**config.mk**
```make
export PLATFORM = ihp-sg13g2
export DESIGN_NAME = gold_reader
export DESIGN_NICKNAME = d
export VERILOG_FILES = /design/src/rtl/gold_reader.sv
export SDC_FILE = /design/constraint.sdc
export NUM_CORES = 1
export LEC_CHECK = 0
export CAP_MARGIN = 20
export CORE_MARGIN = 30
export CORE_UTILIZATION = 52
export CTS_BUF_LIST = sg13g2_buf_4 sg13g2_buf_8 sg13g2_buf_16
export CTS_CLUSTER_DIAMETER = 30
export CTS_CLUSTER_SIZE = 6
export DETAILED_ROUTE_END_ITERATION = 8
export DONT_BUFFER_PORTS = 1
export PLACE_DENSITY = 0.7
export SETUP_SLACK_MARGIN = 0.2
export SKIP_LAST_GASP = 1
export SYNTH_ARGS = -nofsm -noshare
export SYNTH_HDL_FRONTEND = slang
export SYNTH_SLANG_ARGS = --single-unit
```
**constraint.sdc**
```tcl
create_clock -name clk -period 1.7 [get_ports clk]
set_clock_uncertainty 0.1 [all_clocks]
set_input_delay 0.34 -clock clk [delete_from_list [all_inputs] [get_ports clk]]
set_output_delay 0.34 -clock clk [all_outputs]
set_load 0.005 [all_outputs]
```
**src/rtl/gold_reader.sv**
```systemverilog
// UART command initiator: sends CMD_BYTE, then captures NUM_BYTES reply bytes with an inter-byte timeout.
// Optional feature macro: GOLD_READER_CHECK_EN adds a `match` output comparing the capture against "A".."P".
module gold_reader #(
  parameter int unsigned NUM_BYTES      = 16,
  parameter logic [7:0]  CMD_BYTE       = 8'h67,
  parameter logic [31:0] TIMEOUT_CYCLES = 32'd3_200_000
) (
  input  logic       clk,
  input  logic       rst,
  input  logic       start,
  input  logic       tx_rdy,
  output logic       tx_en,
  output logic [7:0] tx_data,
  input  logic       rx_valid,
  input  logic [7:0] rx_data,
  output logic       busy,
  output logic       done,
  output logic       timeout,
  output logic [4:0] byte_count,
  input  logic [3:0] rd_addr,
  output logic [7:0] rd_data
`ifdef GOLD_READER_CHECK_EN
  ,
  output logic       match
`endif
);

  typedef enum logic [1:0] {
    IDLE = 2'd0,
    SEND = 2'd1,
    RECV = 2'd2
  } state_t;

  localparam logic [4:0]  LAST_IDX   = 5'(NUM_BYTES - 1);
  localparam logic [31:0] TMR_LAST   = TIMEOUT_CYCLES - 32'd1;
  // Addresses at or beyond NUM_BYTES read back as zero.
  localparam logic [15:0] VALID_MASK = 16'((17'd1 << NUM_BYTES) - 17'd1);

  state_t      state_q, state_d;
  logic        tx_en_q, tx_en_d;
  logic [7:0]  tx_data_q, tx_data_d;
  logic        done_q, done_d;
  logic        timeout_q, timeout_d;
  logic [4:0]  count_q, count_d;
  logic [31:0] tmr_q, tmr_d;
  logic [7:0]  rd_data_q, rd_data_d;
  logic        buf_we;
  logic [7:0]  buf_q [16];

`ifdef GOLD_READER_CHECK_EN
  logic ok_q, ok_d;
  logic match_q, match_d;
`endif

  always_comb begin
    // NOTE: every combinational output gets a default first so no path leaves it unassigned (no latch).
    state_d   = state_q;
    tx_en_d   = 1'b0;
    tx_data_d = tx_data_q;
    done_d    = 1'b0;
    timeout_d = timeout_q;
    count_d   = count_q;
    tmr_d     = tmr_q;
    buf_we    = 1'b0;
`ifdef GOLD_READER_CHECK_EN
    ok_d      = ok_q;
    match_d   = match_q;
`endif

    unique case (state_q)
      IDLE: begin
        if (start) begin
          state_d   = SEND;
          count_d   = 5'd0;
          timeout_d = 1'b0;
`ifdef GOLD_READER_CHECK_EN
          ok_d      = 1'b1;
          match_d   = 1'b0;
`endif
        end
      end
      SEND: begin
        if (tx_rdy) begin
          tx_en_d   = 1'b1;
          tx_data_d = CMD_BYTE;
          tmr_d     = 32'd0;
          state_d   = RECV;
        end
      end
      RECV: begin
        // A byte arriving on the expiry cycle takes priority over the timeout.
        if (rx_valid) begin
          buf_we  = 1'b1;
          count_d = count_q + 5'd1;
          tmr_d   = 32'd0;
`ifdef GOLD_READER_CHECK_EN
          ok_d    = ok_q & (rx_data == (8'h41 + {3'b000, count_q}));
`endif
          if (count_q == LAST_IDX) begin
            done_d  = 1'b1;
            state_d = IDLE;
`ifdef GOLD_READER_CHECK_EN
            match_d = ok_d;
`endif
          end
        end else if (tmr_q == TMR_LAST) begin
          timeout_d = 1'b1;
          state_d   = IDLE;
        end else begin
          tmr_d = tmr_q + 32'd1;
        end
      end
      default: state_d = IDLE;
    endcase

    rd_data_d = VALID_MASK[rd_addr] ? buf_q[rd_addr] : 8'h00;
  end

  // NOTE: sequential state uses non-blocking assignments so all registers update from pre-edge values.
  always_ff @(posedge clk or posedge rst) begin
    if (rst) begin
      state_q   <= IDLE;
      tx_en_q   <= 1'b0;
      tx_data_q <= 8'h00;
      done_q    <= 1'b0;
      timeout_q <= 1'b0;
      count_q   <= 5'd0;
      tmr_q     <= 32'd0;
      rd_data_q <= 8'h00;
`ifdef GOLD_READER_CHECK_EN
      ok_q      <= 1'b0;
      match_q   <= 1'b0;
`endif
    end else begin
      state_q   <= state_d;
      tx_en_q   <= tx_en_d;
      tx_data_q <= tx_data_d;
      done_q    <= done_d;
      timeout_q <= timeout_d;
      count_q   <= count_d;
      tmr_q     <= tmr_d;
      rd_data_q <= rd_data_d;
`ifdef GOLD_READER_CHECK_EN
      ok_q      <= ok_d;
      match_q   <= match_d;
`endif
    end
  end

  // NOTE: the capture buffer is deliberately left out of reset so it maps onto plain RAM/flops without a reset tree.
  always_ff @(posedge clk) begin
    if (buf_we) begin
      buf_q[count_q[3:0]] <= rx_data;
    end
  end

  assign tx_en      = tx_en_q;
  assign tx_data    = tx_data_q;
  assign busy       = (state_q != IDLE);
  assign done       = done_q;
  assign timeout    = timeout_q;
  assign byte_count = count_q;
  assign rd_data    = rd_data_q;
`ifdef GOLD_READER_CHECK_EN
  assign match      = match_q;
`endif

endmodule

```
Word-level counts from Yosys, hierarchy flattened:

Memory sizes are Yosys's and may differ from the RTL's.
Cells that the tools add are included.

* flip-flop bits (word level): 51
* memory bits (writable): 128
* memory bits (read-only): 16
* input port bits: 17
* output and inout port bits: 25
* memories: 2

* add/sub/neg operators: 2
* $lt $le $gt $ge: 1
* eq/ne operators: 12
* multiplexer cells: 28
* reductions and logical operators: 9

Memory list
* buf_q: depth 16, bits a word 8, read ports 1, clocked after memory_dff 0, write ports 1, line 48 `logic [7:0] buf_q [16];`
* (name not given): depth 16, bits a word 1, read ports 1, clocked after memory_dff 0, write ports 0, line 116 `rd_data_d = VALID_MASK[rd_addr] ? buf_q[rd_addr] : 8'h00;`

Operator list (count)
* $mux 32: 3
* $pmux 32 s2: 1
* $add 32x1->32 const B: 1
* $eq 32x22->1 const B: 1
* $mux 1: 13
* $mux 2: 5
* $mux 5: 2
* $ne 2x2->1 const B: 5
* $pmux 5 s2: 1
* $ne 3x3->1 const B: 3
* $mux 8: 1
* $reduce_and 4->1: 2
* $pmux 2 s3: 1
* $reduce_and 3->1: 2
* $reduce_bool 2->1: 3
* $add 5x1->5 const B: 1
* $eq 5x4->1 const B: 1
* $lt 4x5->1 const B: 1
* $eq 2x1->1 const B: 1
* $eq 2x2->1 const B: 1
* $logic_not 2->1: 1
* $pmux 1 s2: 1
* $reduce_and 2->1: 1

Logic depth before layout (Yosys ltp):

Gate-level depths: netlist (run 1).

* depth in word-level cells: 4
* mapped depth: 9
* depth with buffers taken out: 6

Worst setup path before layout (run 1):

Ideal clock, no wire load.

* kind: input-to-reg
* start: input rd_addr[2]
* end: register rd_data_q[0], in the netlist rd_data[0]
* setup time: 0.125 ns
* arrival: 1.320 ns
* data required time: 1.475 ns
* setup slack: 0.155 ns
* stages: 4
* cells stage by stage: buf_1 buf_1 mux4_1 mux4_1

* longest elaborated chain between the ends: 3
* elaborated cells on any way between the ends: 4
* classes of those cells: 2 x mux; 2 x memory

Ends and longest elaborated chain
* start, declared: line 20 `input logic [3:0] rd_addr,`
* $mem_v2 16x1
* $mux 1 (not written as such): line 116
* $mux 8 (*): line 116
* net rd_data_d[0]: line 46 `logic [7:0] rd_data_q, rd_data_d;`
* end signal, assigned: line 142 `rd_data_q <= rd_data_d;`
* end, declared: line 46

Mark *: on every way through the listed nets, which the timed path passes. The rest lies on a longest branch. The select of a mux whose other input is x is not followed.
A chain may end at the register's enable or synchronous reset.

Final worst setup path (run 1):

* start: register state_q[1]
* end: memory buf_q[12][5]

* longest elaborated chain between the ends: 4

Ends and longest elaborated chain
* start, declared: line 39 `state_t state_q, state_d;`
* start signal, assigned: line 135 `state_q <= state_d;`
* $eq 2x2->1: line 70 `unique case (state_q)`
* $mux 1: line 70
* $mux 1: line 152 `if (buf_we) begin`
* $mux 1 (not written as such): line 153 `buf_q[count_q[3:0]] <= rx_data;`
* end, declared: line 48

Every way passes these cells.

==> qor.yml, run 1 <==
finalSetupViolCount: 0
pwr-share-clk_pct: 34.6
synth-seq-cells: 179
synthCells: 722
vias: 6001
nNetsFinal: 941
slew_headroom_pct: 88.1
drive_gt1_share_pct: 10.1
wl_per_cell_um: 31.7
hold_violations: 0
syn_area_um2: 16200
rsz0062_at_grt: "yes"
htree_levels: 5
finalSetupTns_ns: 0
yosysUniqueCellTypes: 38
tightest_slew_ns: 0.299
cellPowerDensity_nw_per_um2: 631
clock_latency_ns: 0.38
grt_max_degree: 33
fp.dieArea_um2: 55900
drc: 0
taps: 0
die_w_um: 236
die_h_um: 236
cts_buffers: 49
hpwl_um: 20200
place.gp.congestion: 0.490
synth_top_area_share_pct: 54.2
antenna_cells: 0
cts_tree: "done"
path_class: "reg2reg"
crit_top_cell: "nor2b_2"
slowest_delay_ns: 0.24
holdWs_ns: 0.0349
syn_area_per_cell_um2: 22.4
io_buffers: 0
crit_slowest_cell: "nor3_2"
final_area_um2: 19100
ff2ff_path_depth: 6
maxCapViolations: 0
critPathRequiredTime_ns: 1.85
grt_pass1_vias: 6188
area_delta_synth_final_pct: 18.0
switching_share_pct: 17.9
p_sw_w: 0.00216
violations: "max-fanout violations"
cp-start-kind: "flip-flop"
drtIter0Drc: 279
final_cell_mix: "175 x dfrbpq_1, 135 x mux2_1, 128 x tiehi"
synth-seq-area-share_pct: 54.2
grtUsageTotal_pct: 6.96
clock-sinks: 179
drt-total-wl_um: 29600
antenna_found_initial: 0
period_needed_ns: 1.45
drv_fanout: 1
min_period_over_period_pct: 85.5
clk_pin_slew_ns: 0.03
comb_power_share_pct: 9.8
final_common_cell: "dfrbpq_1"
cts.path.max_buffers: 3
seqPwrFrac_pct: 55.6
ios: 42
max_freq_mhz: 688
worstHoldPathType: "in2async"
design.core.area_um2: 30500
ys_warn_count: 1
grt_pass1_wl_um: 44200
crit_path_max_fanout: 8
end_kind: "flip-flop"
r2r_setup_slack_ns: 0.25
initial_core_util_pct: 52.9
synth-main-ff-cell: "dfrbpq_1"
cts-root-buf: "buf_8"
drtPass1Iterations: 5
netlist_top_cells_area: "dfrbpq_1 54%, mux2_1 15%, mux4_1 9.4%"
grt_overflow: 0
crit_chain: "nor2b_2 > nand2_1 > nor3_2 > nor2b_2 > buf_4 > mux2_1"
synth_top_cell_by_area: "dfrbpq_1"
fp-row-count: 46
viasPerCell: 6.42
antenna_left: 0
p_int_w: 0.00987
slew_viol_final: 0
p_leak_nw: 841
ir_worst_vdd_mv: 9.31
status: "complete, but fails checks"
crit_arrival_ns: 1.60
placed_area_um2: 16800
[synth_stat cells (3+ instances only)]
master and number:
dfrbpq_1 179, mux2_1 135, buf_1 56, mux4_1 40
inv_1 36, nor2_1 34, nand4_1 25, o21ai_1 25
buf_2 24, nand3_1 24, nand2_1 22, a22oi_1 15
a21oi_1 11, nor4_1 10, nand2b_1 9, nor2b_1 9
and3_1 7, a221oi_1 6, and2_1 6, nand3b_1 6
nor3_1 6, a21o_1 5, buf_8 5, and4_1 4
or4_1 4, xnor2_1 3
[what timing repair did]
item | CTS | global route
gates cloned | 0 | 0
setup endpoints to repair | 60 | 125
pin swaps | 3 | 8
endpoints found under the hold margin | 84 | 3
gates resized for setup | 4 | 28
hold buffers | 26 | 2
setup buffers | 4 | 4
[power by group through the flow]
| stage | clock network [W] | logic, W | registers, W |
|---|---|---|---|
| 4_1_cts | 0.00420 | 0.00114 | 0.00669 |
| 2_1_floorplan | 0 | 0.00105 | 0.00660 |
| 3_5_place_dp | 0 | 0.00105 | 0.00674 |
| 6_report | 0.00416 | 0.00118 | 0.00669 |
| 3_3_place_gp | 0 | 0.00102 | 0.00672 |
| 5_1_grt | 0.00439 | 0.00129 | 0.00674 |
[stage by stage]
stage          util (%)  worst slack [ns]  instances  total power [W]
2_1_floorplan         -             0.213        851          0.00765
3_3_place_gp       55.0             0.183        829          0.00773
3_5_place_dp       55.0            0.0957        829          0.00779
4_1_cts            61.7             0.185        921           0.0120
5_1_grt            62.4             0.164        935           0.0124
6_report           62.4             0.247        935           0.0120
[state kept, by name (all words and copies together), names as in the netlist]
| register | count |
|---|---|
| buf_q | 128 |
| byte_count | 5 |
| done | 1 |
| rd_data | 8 |
| state_q | 2 |
| timeout | 1 |
| tmr_q | 32 |
| tx_data | 1 |
| tx_en | 1 |
[kinds of logic (layout without fill, tap and decap cells)]
| group | Yosys count | in the layout | share of synthesized area [%] |
|---|---|---|---|
| DFF | 179 | 179 | 54.2 |
| muxes | 175 | 175 | 24.6 |
| and+or+nand+nor | 174 | 174 | 10.3 |
| buffers and inverters | 124 | 208 | 6.26 |
| AOI/OAI and AO/OA | 63 | 63 | 4.05 |
| xor gates and xnor gates | 5 | 5 | 0.449 |
| other | 2 | 131 | 0.0898 |
[per-layer routing]
layer / GRT usage [%] / up-vias / wire (um)
Metal4: 0.165 / 2 / 853
Metal1: - / 3059 / -
Metal2: 16.9 / 2795 / 15300
Metal3: 11.4 / 145 / 13400
Metal5: 0 / - / 6
[worst max-delay path, delay by kind of cell, from the launching register on]
kind	cells	cell delay, ns
DFF	1	0.20
muxes	1	0.17
buffers and inverters	1	0.15
and+or+nand+nor	4	0.71
[path summary, 6_finish.rpt]
| check | start | endpoint |
|---|---|---|
| hold reg to reg | buf_q[9][5] | buf_q[9][5] |
| min in group clk | rd_addr[3] | rd_data[0] |
| setup / recovery | state_q[1] | buf_q[12][5] |
| setup reg to reg | state_q[1] | buf_q[12][5] |
| hold / removal | rst | byte_count[3] |
| max in group asynchronous | rst | tmr_q[18] |
[cell type report]
cell class | instances | area (um^2)
multi-input cells | 417 | 6440
clock inverters | 13 | 70.8
repair buffers | 110 | 1130
inverters | 36 | 198
fillers | 1443 | 11500
tie cells | 131 | 951
clock buffers | 49 | 1500
flip-flops and latches | 179 | 8780
Power figures use the tool's default switching activity.
==> inputs of run 2 (changes only) <==
Settings changed: CORE_UTILIZATION 52 to 40, PLACE_DENSITY 0.7 to 0.56.
==> qor.yml, run 2 (synthesis results as in run 1) <==
antenna_cells: 0  # unchanged
tightest_slew_ns: 0.315  # +0.0162 ns
wl_metal4_um: 919  # +7.7%
io_buffers: 0  # unchanged
final_common_cell: "dfrbpq_1"
die_h_um: 261  # +10%
cellPowerDensity_nw_per_um2: 634  # +0.43%
crit_path_max_fanout: 7  # -1
slew_viol_final: 0  # unchanged
drive_gt1_share_pct: 12.9  # +2.8 points
min_period_over_period_pct: 89.1  # +3.6 points
cp.depth: 6  # unchanged
crit_slowest_cell: "nand4_1"
hpwl_um: 21400  # +6.2%
grtUsageTotal_pct: 6.03  # -0.94 points
nNetsFinal: 946  # +0.53%
max_freq_mhz: 660  # -4.1%
area_delta_synth_final_pct: 18.7
cts_tree: "done"
p_leak_nw: 1440  # +71%
largest_register_ffs: 128  # unchanged
grt_max_degree: 33  # unchanged
ir_worst_vdd_mv: 11.0  # +18%
critical_path_buf_inv_count: 1  # unchanged
crit_chain: "buf_1 > nand4_1 > nor2_2 > and4_1 > mux2_1 > a21o_1"
finalSetupViolCount: 0  # unchanged
slew_headroom_pct: 87.4  # -0.64 points
ios: 42  # unchanged
dp_slack_ns: 0.0961  # +0.000322 ns
finalSetupTns_ns: 0  # unchanged
crit_arrival_ns: 1.69  # +0.09 ns
rsz0062_at_grt: "yes"
slowest_delay_ns: 0.29  # +0.05 ns
design.core.area_um2: 40200  # +32%
clock-sinks: 179  # unchanged
vias: 6180  # +3.0%
pwr-share-clk_pct: 34.7  # about the same
drtPass1Iterations: 4  # -1
clock_latency_ns: 0.39  # about the same
ff2ff_path_depth: 6  # unchanged
r2r_setup_slack_ns: 0.19  # -0.06 ns
regArea_um2: 8790  # +0.14%
die_w_um: 261  # +10%
final_cell_mix: "168 x dfrbpq_1, 135 x mux2_1, 128 x tiehi"
seqPwrFrac_pct: 54.8  # -0.8 points
hold_violations: 0  # unchanged
fp.dieArea_um2: 68100  # +22%
drc: 0  # unchanged
grt_pass1_vias: 6272  # +1.4%
clk_pin_slew_ns: 0.03  # about the same
critPathRequiredTime_ns: 1.87  # +0.02 ns
p_sw_w: 0.00224  # +3.9%
drtIter0Drc: 422  # +51%
taps: 0  # unchanged
maxCapViolations: 0  # unchanged
cts_buffers: 49  # unchanged
grt_overflow: 0  # unchanged
wl_per_cell_um: 34.7  # +9.6%
cts-root-buf: "buf_8"
cp-start-kind: "flip-flop"
cts.path.max_buffers: 3  # unchanged
period_needed_ns: 1.51  # +0.0616 ns
antenna_left: 0  # unchanged
drv_fanout: 3  # +2
switching_share_pct: 18.4  # +0.50 points
wl_metal3_um: 14500  # +8.2%
grt_pass1_wl_um: 47400  # +7.2%
violations: "max-fanout violations"
comb_power_share_pct: 10.5  # +0.7 points
initial_core_util_pct: 40.2  # -13 points
worstHoldPathType: "in2reg"
total_power_w: 0.0122  # +1.1%
path_class: "reg2reg"
status: "complete, but fails checks"
drt-total-wl_um: 32600  # +10%
place.gp.congestion: 0.498  # +1.7%
n_fill_cell: 2208  # +53%
fin_ws_ns: 0.185  # -0.0616 ns
htree_levels: 5  # unchanged
p_int_w: 0.00992  # +0.45%
hold_depth: 1
multi_input_area_um2: 6450  # +0.17%
antenna_found_initial: 0  # unchanged
critPathTopFamily: "simple AND/OR/NAND/NOR gates"
end_kind: "flip-flop"
viasPerCell: 6.57  # +2.4%
fp-row-count: 53  # +15%
metal2_length_um: 17200  # +12%
==> run 2: changes by cell type in the layout (fill, tap and decap cells not counted), moves of 3 or more <==
cell and change:
nor2_1 -3, nor2_2 +3, dfrbpq_1 -7, buf_1 -11, buf_2 +13, dfrbpq_2 +7
==> run 2: worst register-to-register path: stages (launching register included) <==
cell	delay (ns)
dfrbpq_1	0.24
buf_1	0.13
nand4_1	0.29
nor2_2	0.18
and4_1	0.22
mux2_1	0.17
a21o_1	0.10
==> run 2: path summary, 6_finish.rpt <==
check | start | end
hold / removal | rx_data[0] | buf_q[5][0]
setup / recovery | tmr_q[18] | tmr_q[28]
max in group asynchronous | rst | tmr_q[16]
min in group asynchronous | rst | byte_count[2]
hold reg to reg | buf_q[0][0] | buf_q[0][0]
setup reg to reg | tmr_q[18] | tmr_q[28]
==> run 2: layout make-up <==
cell class              count  share of cell area (%)
flip-flops and latches    179                    45.8
clock buffers              49                    7.84
multi-input cells         417                    33.6
inverters                  36                    1.03
clock inverters            13                   0.369
tie cells                 131                    4.95
repair buffers            115                    6.41
==> run 2: routing by layer <==
layer / up-vias / GRT usage [%] / part of all wire [%]
Metal1: 3059 / - / -
Metal2: 2942 / 14.9 / 53
Metal3: 179 / 9.62 / 44
Metal4: 0 / 0.125 / 2.8
Metal5: - / 0 / 0
==> run 2: per-stage QoR <==
step | instance area, um^2 | hold WS [ns] | util (%) | std cells
floorplan | 17100 | 0.178 | - | 851
global placement | 16700 | 0.208 | 41.7 | 818
detailed placement | 16700 | 0.210 | 41.7 | 818
CTS | 18700 | 0.00190 | 46.4 | 901
global route | 19200 | 0.00476 | 47.7 | 940
finish | 19200 | 0.00274 | 47.7 | 940
==> run 2: timing repair <==
item | CTS | global route
hold buffers | 17 | 10
setup buffers | 4 | 26
pin swaps | 3 | 19
gates resized for setup | 6 | 32
setup endpoints to repair | 31 | 83
hold endpoints to repair | 44 | 44
==> run 2: power groups by stage <==
stage / clock network [W] / registers, W / logic (W)
after floorplan: 0 / 0.00660 / 0.00105
after global placement: 0 / 0.00669 / 0.00107
after detailed placement: 0 / 0.00672 / 0.00109
after CTS: 0.00425 / 0.00667 / 0.00116
after global routing: 0.00445 / 0.00671 / 0.00139
final: 0.00422 / 0.00667 / 0.00127
==> inputs of run 3 (changes only) <==
Settings changed: CORE_MARGIN 30 to not set, CTS_BUF_LIST sg13g2_buf_4 sg13g2_buf_8 sg13g2_buf_16 to not set.
==> qor.yml, run 3 (synthesis results as in run 1) <==
finalSetupTns_ns: 0  # unchanged
cts.path.max_buffers: 3  # unchanged
initial_core_util_pct: 41.0  # +0.77 points
max_freq_mhz: 700  # +6.1%
crit_arrival_ns: 1.56  # -0.13 ns
clk_pin_slew_ns: 0.03  # about the same
grt_pass1_wl_um: 47500  # +0.29%
nNetsFinal: 938  # -0.85%
path_class: "reg2reg"
fin_cells: 932  # -0.85%
taps: 0  # unchanged
final_common_cell: "dfrbpq_1"
period_needed_ns: 1.43  # -0.0871 ns
hold_violations: 3  # +3
crit_chain: "or4_1 > nor4_2 > and4_2 > a21oi_2 > buf_1 > o21ai_1"
design.core.area_um2: 39400  # -1.9%
wl_per_cell_um: 34.4  # -0.74%
slew_headroom_pct: 89.1  # +1.7 points
finalSetupViolCount: 0  # unchanged
critical_path_buf_inv_count: 1  # unchanged
hpwl_um: 20900  # -2.3%
place.gp.congestion: 0.454  # -8.9%
multi_input_area_um2: 6450  # about the same
regArea_um2: 8790  # unchanged
drc: 0  # unchanged
min_period_over_period_pct: 84.0  # -5.1 points
cp-start-kind: "flip-flop"
area_delta_synth_final_pct: 17.9
p_sw_w: 0.00220  # -1.9%
holdWs_ns: -0.00269  # -0.00543 ns
status: "complete, but fails checks"
drtPass1Iterations: 4  # unchanged
grt_pass1_vias: 6264  # -0.13%
grt_overflow: 0  # unchanged
final_cell_mix: "168 x dfrbpq_1, 135 x mux2_1, 128 x tiehi"
slew_viol_final: 0  # unchanged
worstHoldPathType: "in2reg"
ir_worst_vdd_mv: 7.84  # -29%
cts_buffers: 49  # unchanged
antenna_found_initial: 0  # unchanged
slowest_delay_ns: 0.25  # -0.04 ns
drv_fanout: 1  # -2
largest_register_ffs: 128  # unchanged
p_leak_nw: 1390  # -3.1%
fp.dieArea_um2: 55700  # -18%
cellPowerDensity_nw_per_um2: 634  # about the same
violations: "negative hold slack, max-fanout violations"
tightest_slew_ns: 0.272  # -0.0426 ns
pwr-share-clk_pct: 35.0  # +0.3 points
ios: 42  # unchanged
switching_share_pct: 18.2  # -0.23 points
grtUsageTotal_pct: 7.64  # +1.6 points
die_w_um: 236  # -9.6%
fin_ws_ns: 0.272  # +0.0871 ns
n_fill_cell: 2171  # -1.7%
drive_gt1_share_pct: 11.7  # -1.2 points
io_buffers: 0  # unchanged
antenna_cells: 0  # unchanged
antenna_left: 0  # unchanged
htree_levels: 5  # unchanged
crit_path_max_fanout: 8  # +1
fp-row-count: 52  # -1.9%
grt_max_degree: 33  # unchanged
critPathTopFamily: "simple AND/OR/NAND/NOR gates"
end_kind: "flip-flop"
seqPwrFrac_pct: 55.2  # +0.4 points
maxCapViolations: 0  # unchanged
drtIter0Drc: 242  # -43%
dp_slack_ns: 0.0278  # -0.0682 ns
drt-total-wl_um: 32100  # -1.6%
die_h_um: 236  # -9.6%
clock_latency_ns: 0.38  # about the same
crit_slowest_cell: "dfrbpq_1"
cts_tree: "done"
comb_power_share_pct: 9.8  # -0.7 points
p_int_w: 0.00988  # -0.36%
rsz0062_at_grt: "yes"
placed_cells: 824  # +0.73%
cts-root-buf: "buf_8"
vias: 5917  # -4.3%
viasPerCell: 6.35  # -3.4%
clock-sinks: 179  # unchanged
critPathRequiredTime_ns: 1.83  # -0.04 ns
## run 3: cell types whose count changed in the layout (fill, tap and decap cells not counted), moves of 2 or more
cell           change
buf_1              +3
nor2_2             -2
nor2_1             +2
dlygate4sd3_1      -3
buf_2              -6
buf_8              -2
## run 3: path summary, 6_finish.rpt
path / startpoint / to / slack, ns / depth (start not counted)
worst min-delay path: rx_data[0] / buf_q[0][0] / -0.003 / 1
worst max-delay path: tmr_q[19] / tmr_q[0] / 0.27 / 6
worst max register to register: tmr_q[19] / tmr_q[0] / 0.27 / 6
min in group asynchronous: rst / byte_count[4] / 0.03 / 1
worst min register to register: buf_q[14][6] / buf_q[14][6] / 0.21 / 1
max in group asynchronous: rst / tmr_q[25] / 0.99 / 3
## run 3: power by group through the flow
| stage | Clock [W] | Sequential (W) | Combinational [W] |
|---|---|---|---|
| finish | 0.00423 | 0.00668 | 0.00118 |
| floorplan | 0 | 0.00660 | 0.00105 |
| global route | 0.00443 | 0.00672 | 0.00130 |
| global placement | 0 | 0.00669 | 0.00104 |
| CTS | 0.00425 | 0.00667 | 0.00112 |
| detailed placement | 0 | 0.00672 | 0.00107 |
## run 3: layout make-up
class | instances | share of cell area [%]
clock buffer | 49 | 7.89
clock inverter | 13 | 0.371
sequential | 179 | 46.1
timing repair buffer | 107 | 5.78
inverter | 36 | 1.04
multi-input combinational | 417 | 33.8
tie | 131 | 4.99
## run 3: stage by stage
stage	power, W	cell area [um^2]	utilization (%)
floorplan	0.00765	17100	-
global placement	0.00774	16800	42.5
detailed placement	0.00779	16800	42.5
CTS	0.0120	18700	47.4
global route	0.0124	19100	48.3
finish	0.0121	19100	48.3
## run 3: what timing repair did
item / in CTS / in global routing
hold buffers: 15 / 9
resized for setup: 7 / 30
setup buffers: 9 / 10
endpoints found under the setup margin: 44 / 121
pin swaps: 5 / 9
endpoints found under the hold margin: 39 / 13
## run 3: routing by layer
layer   global-route usage (%)  vias up  routed length (um)
Metal1                       -     3041                   -
Metal2                    17.4     2774               16400
Metal3                    13.4      102               15300
Metal4                  0.0858        0                 410
Metal5                       0        -                   0
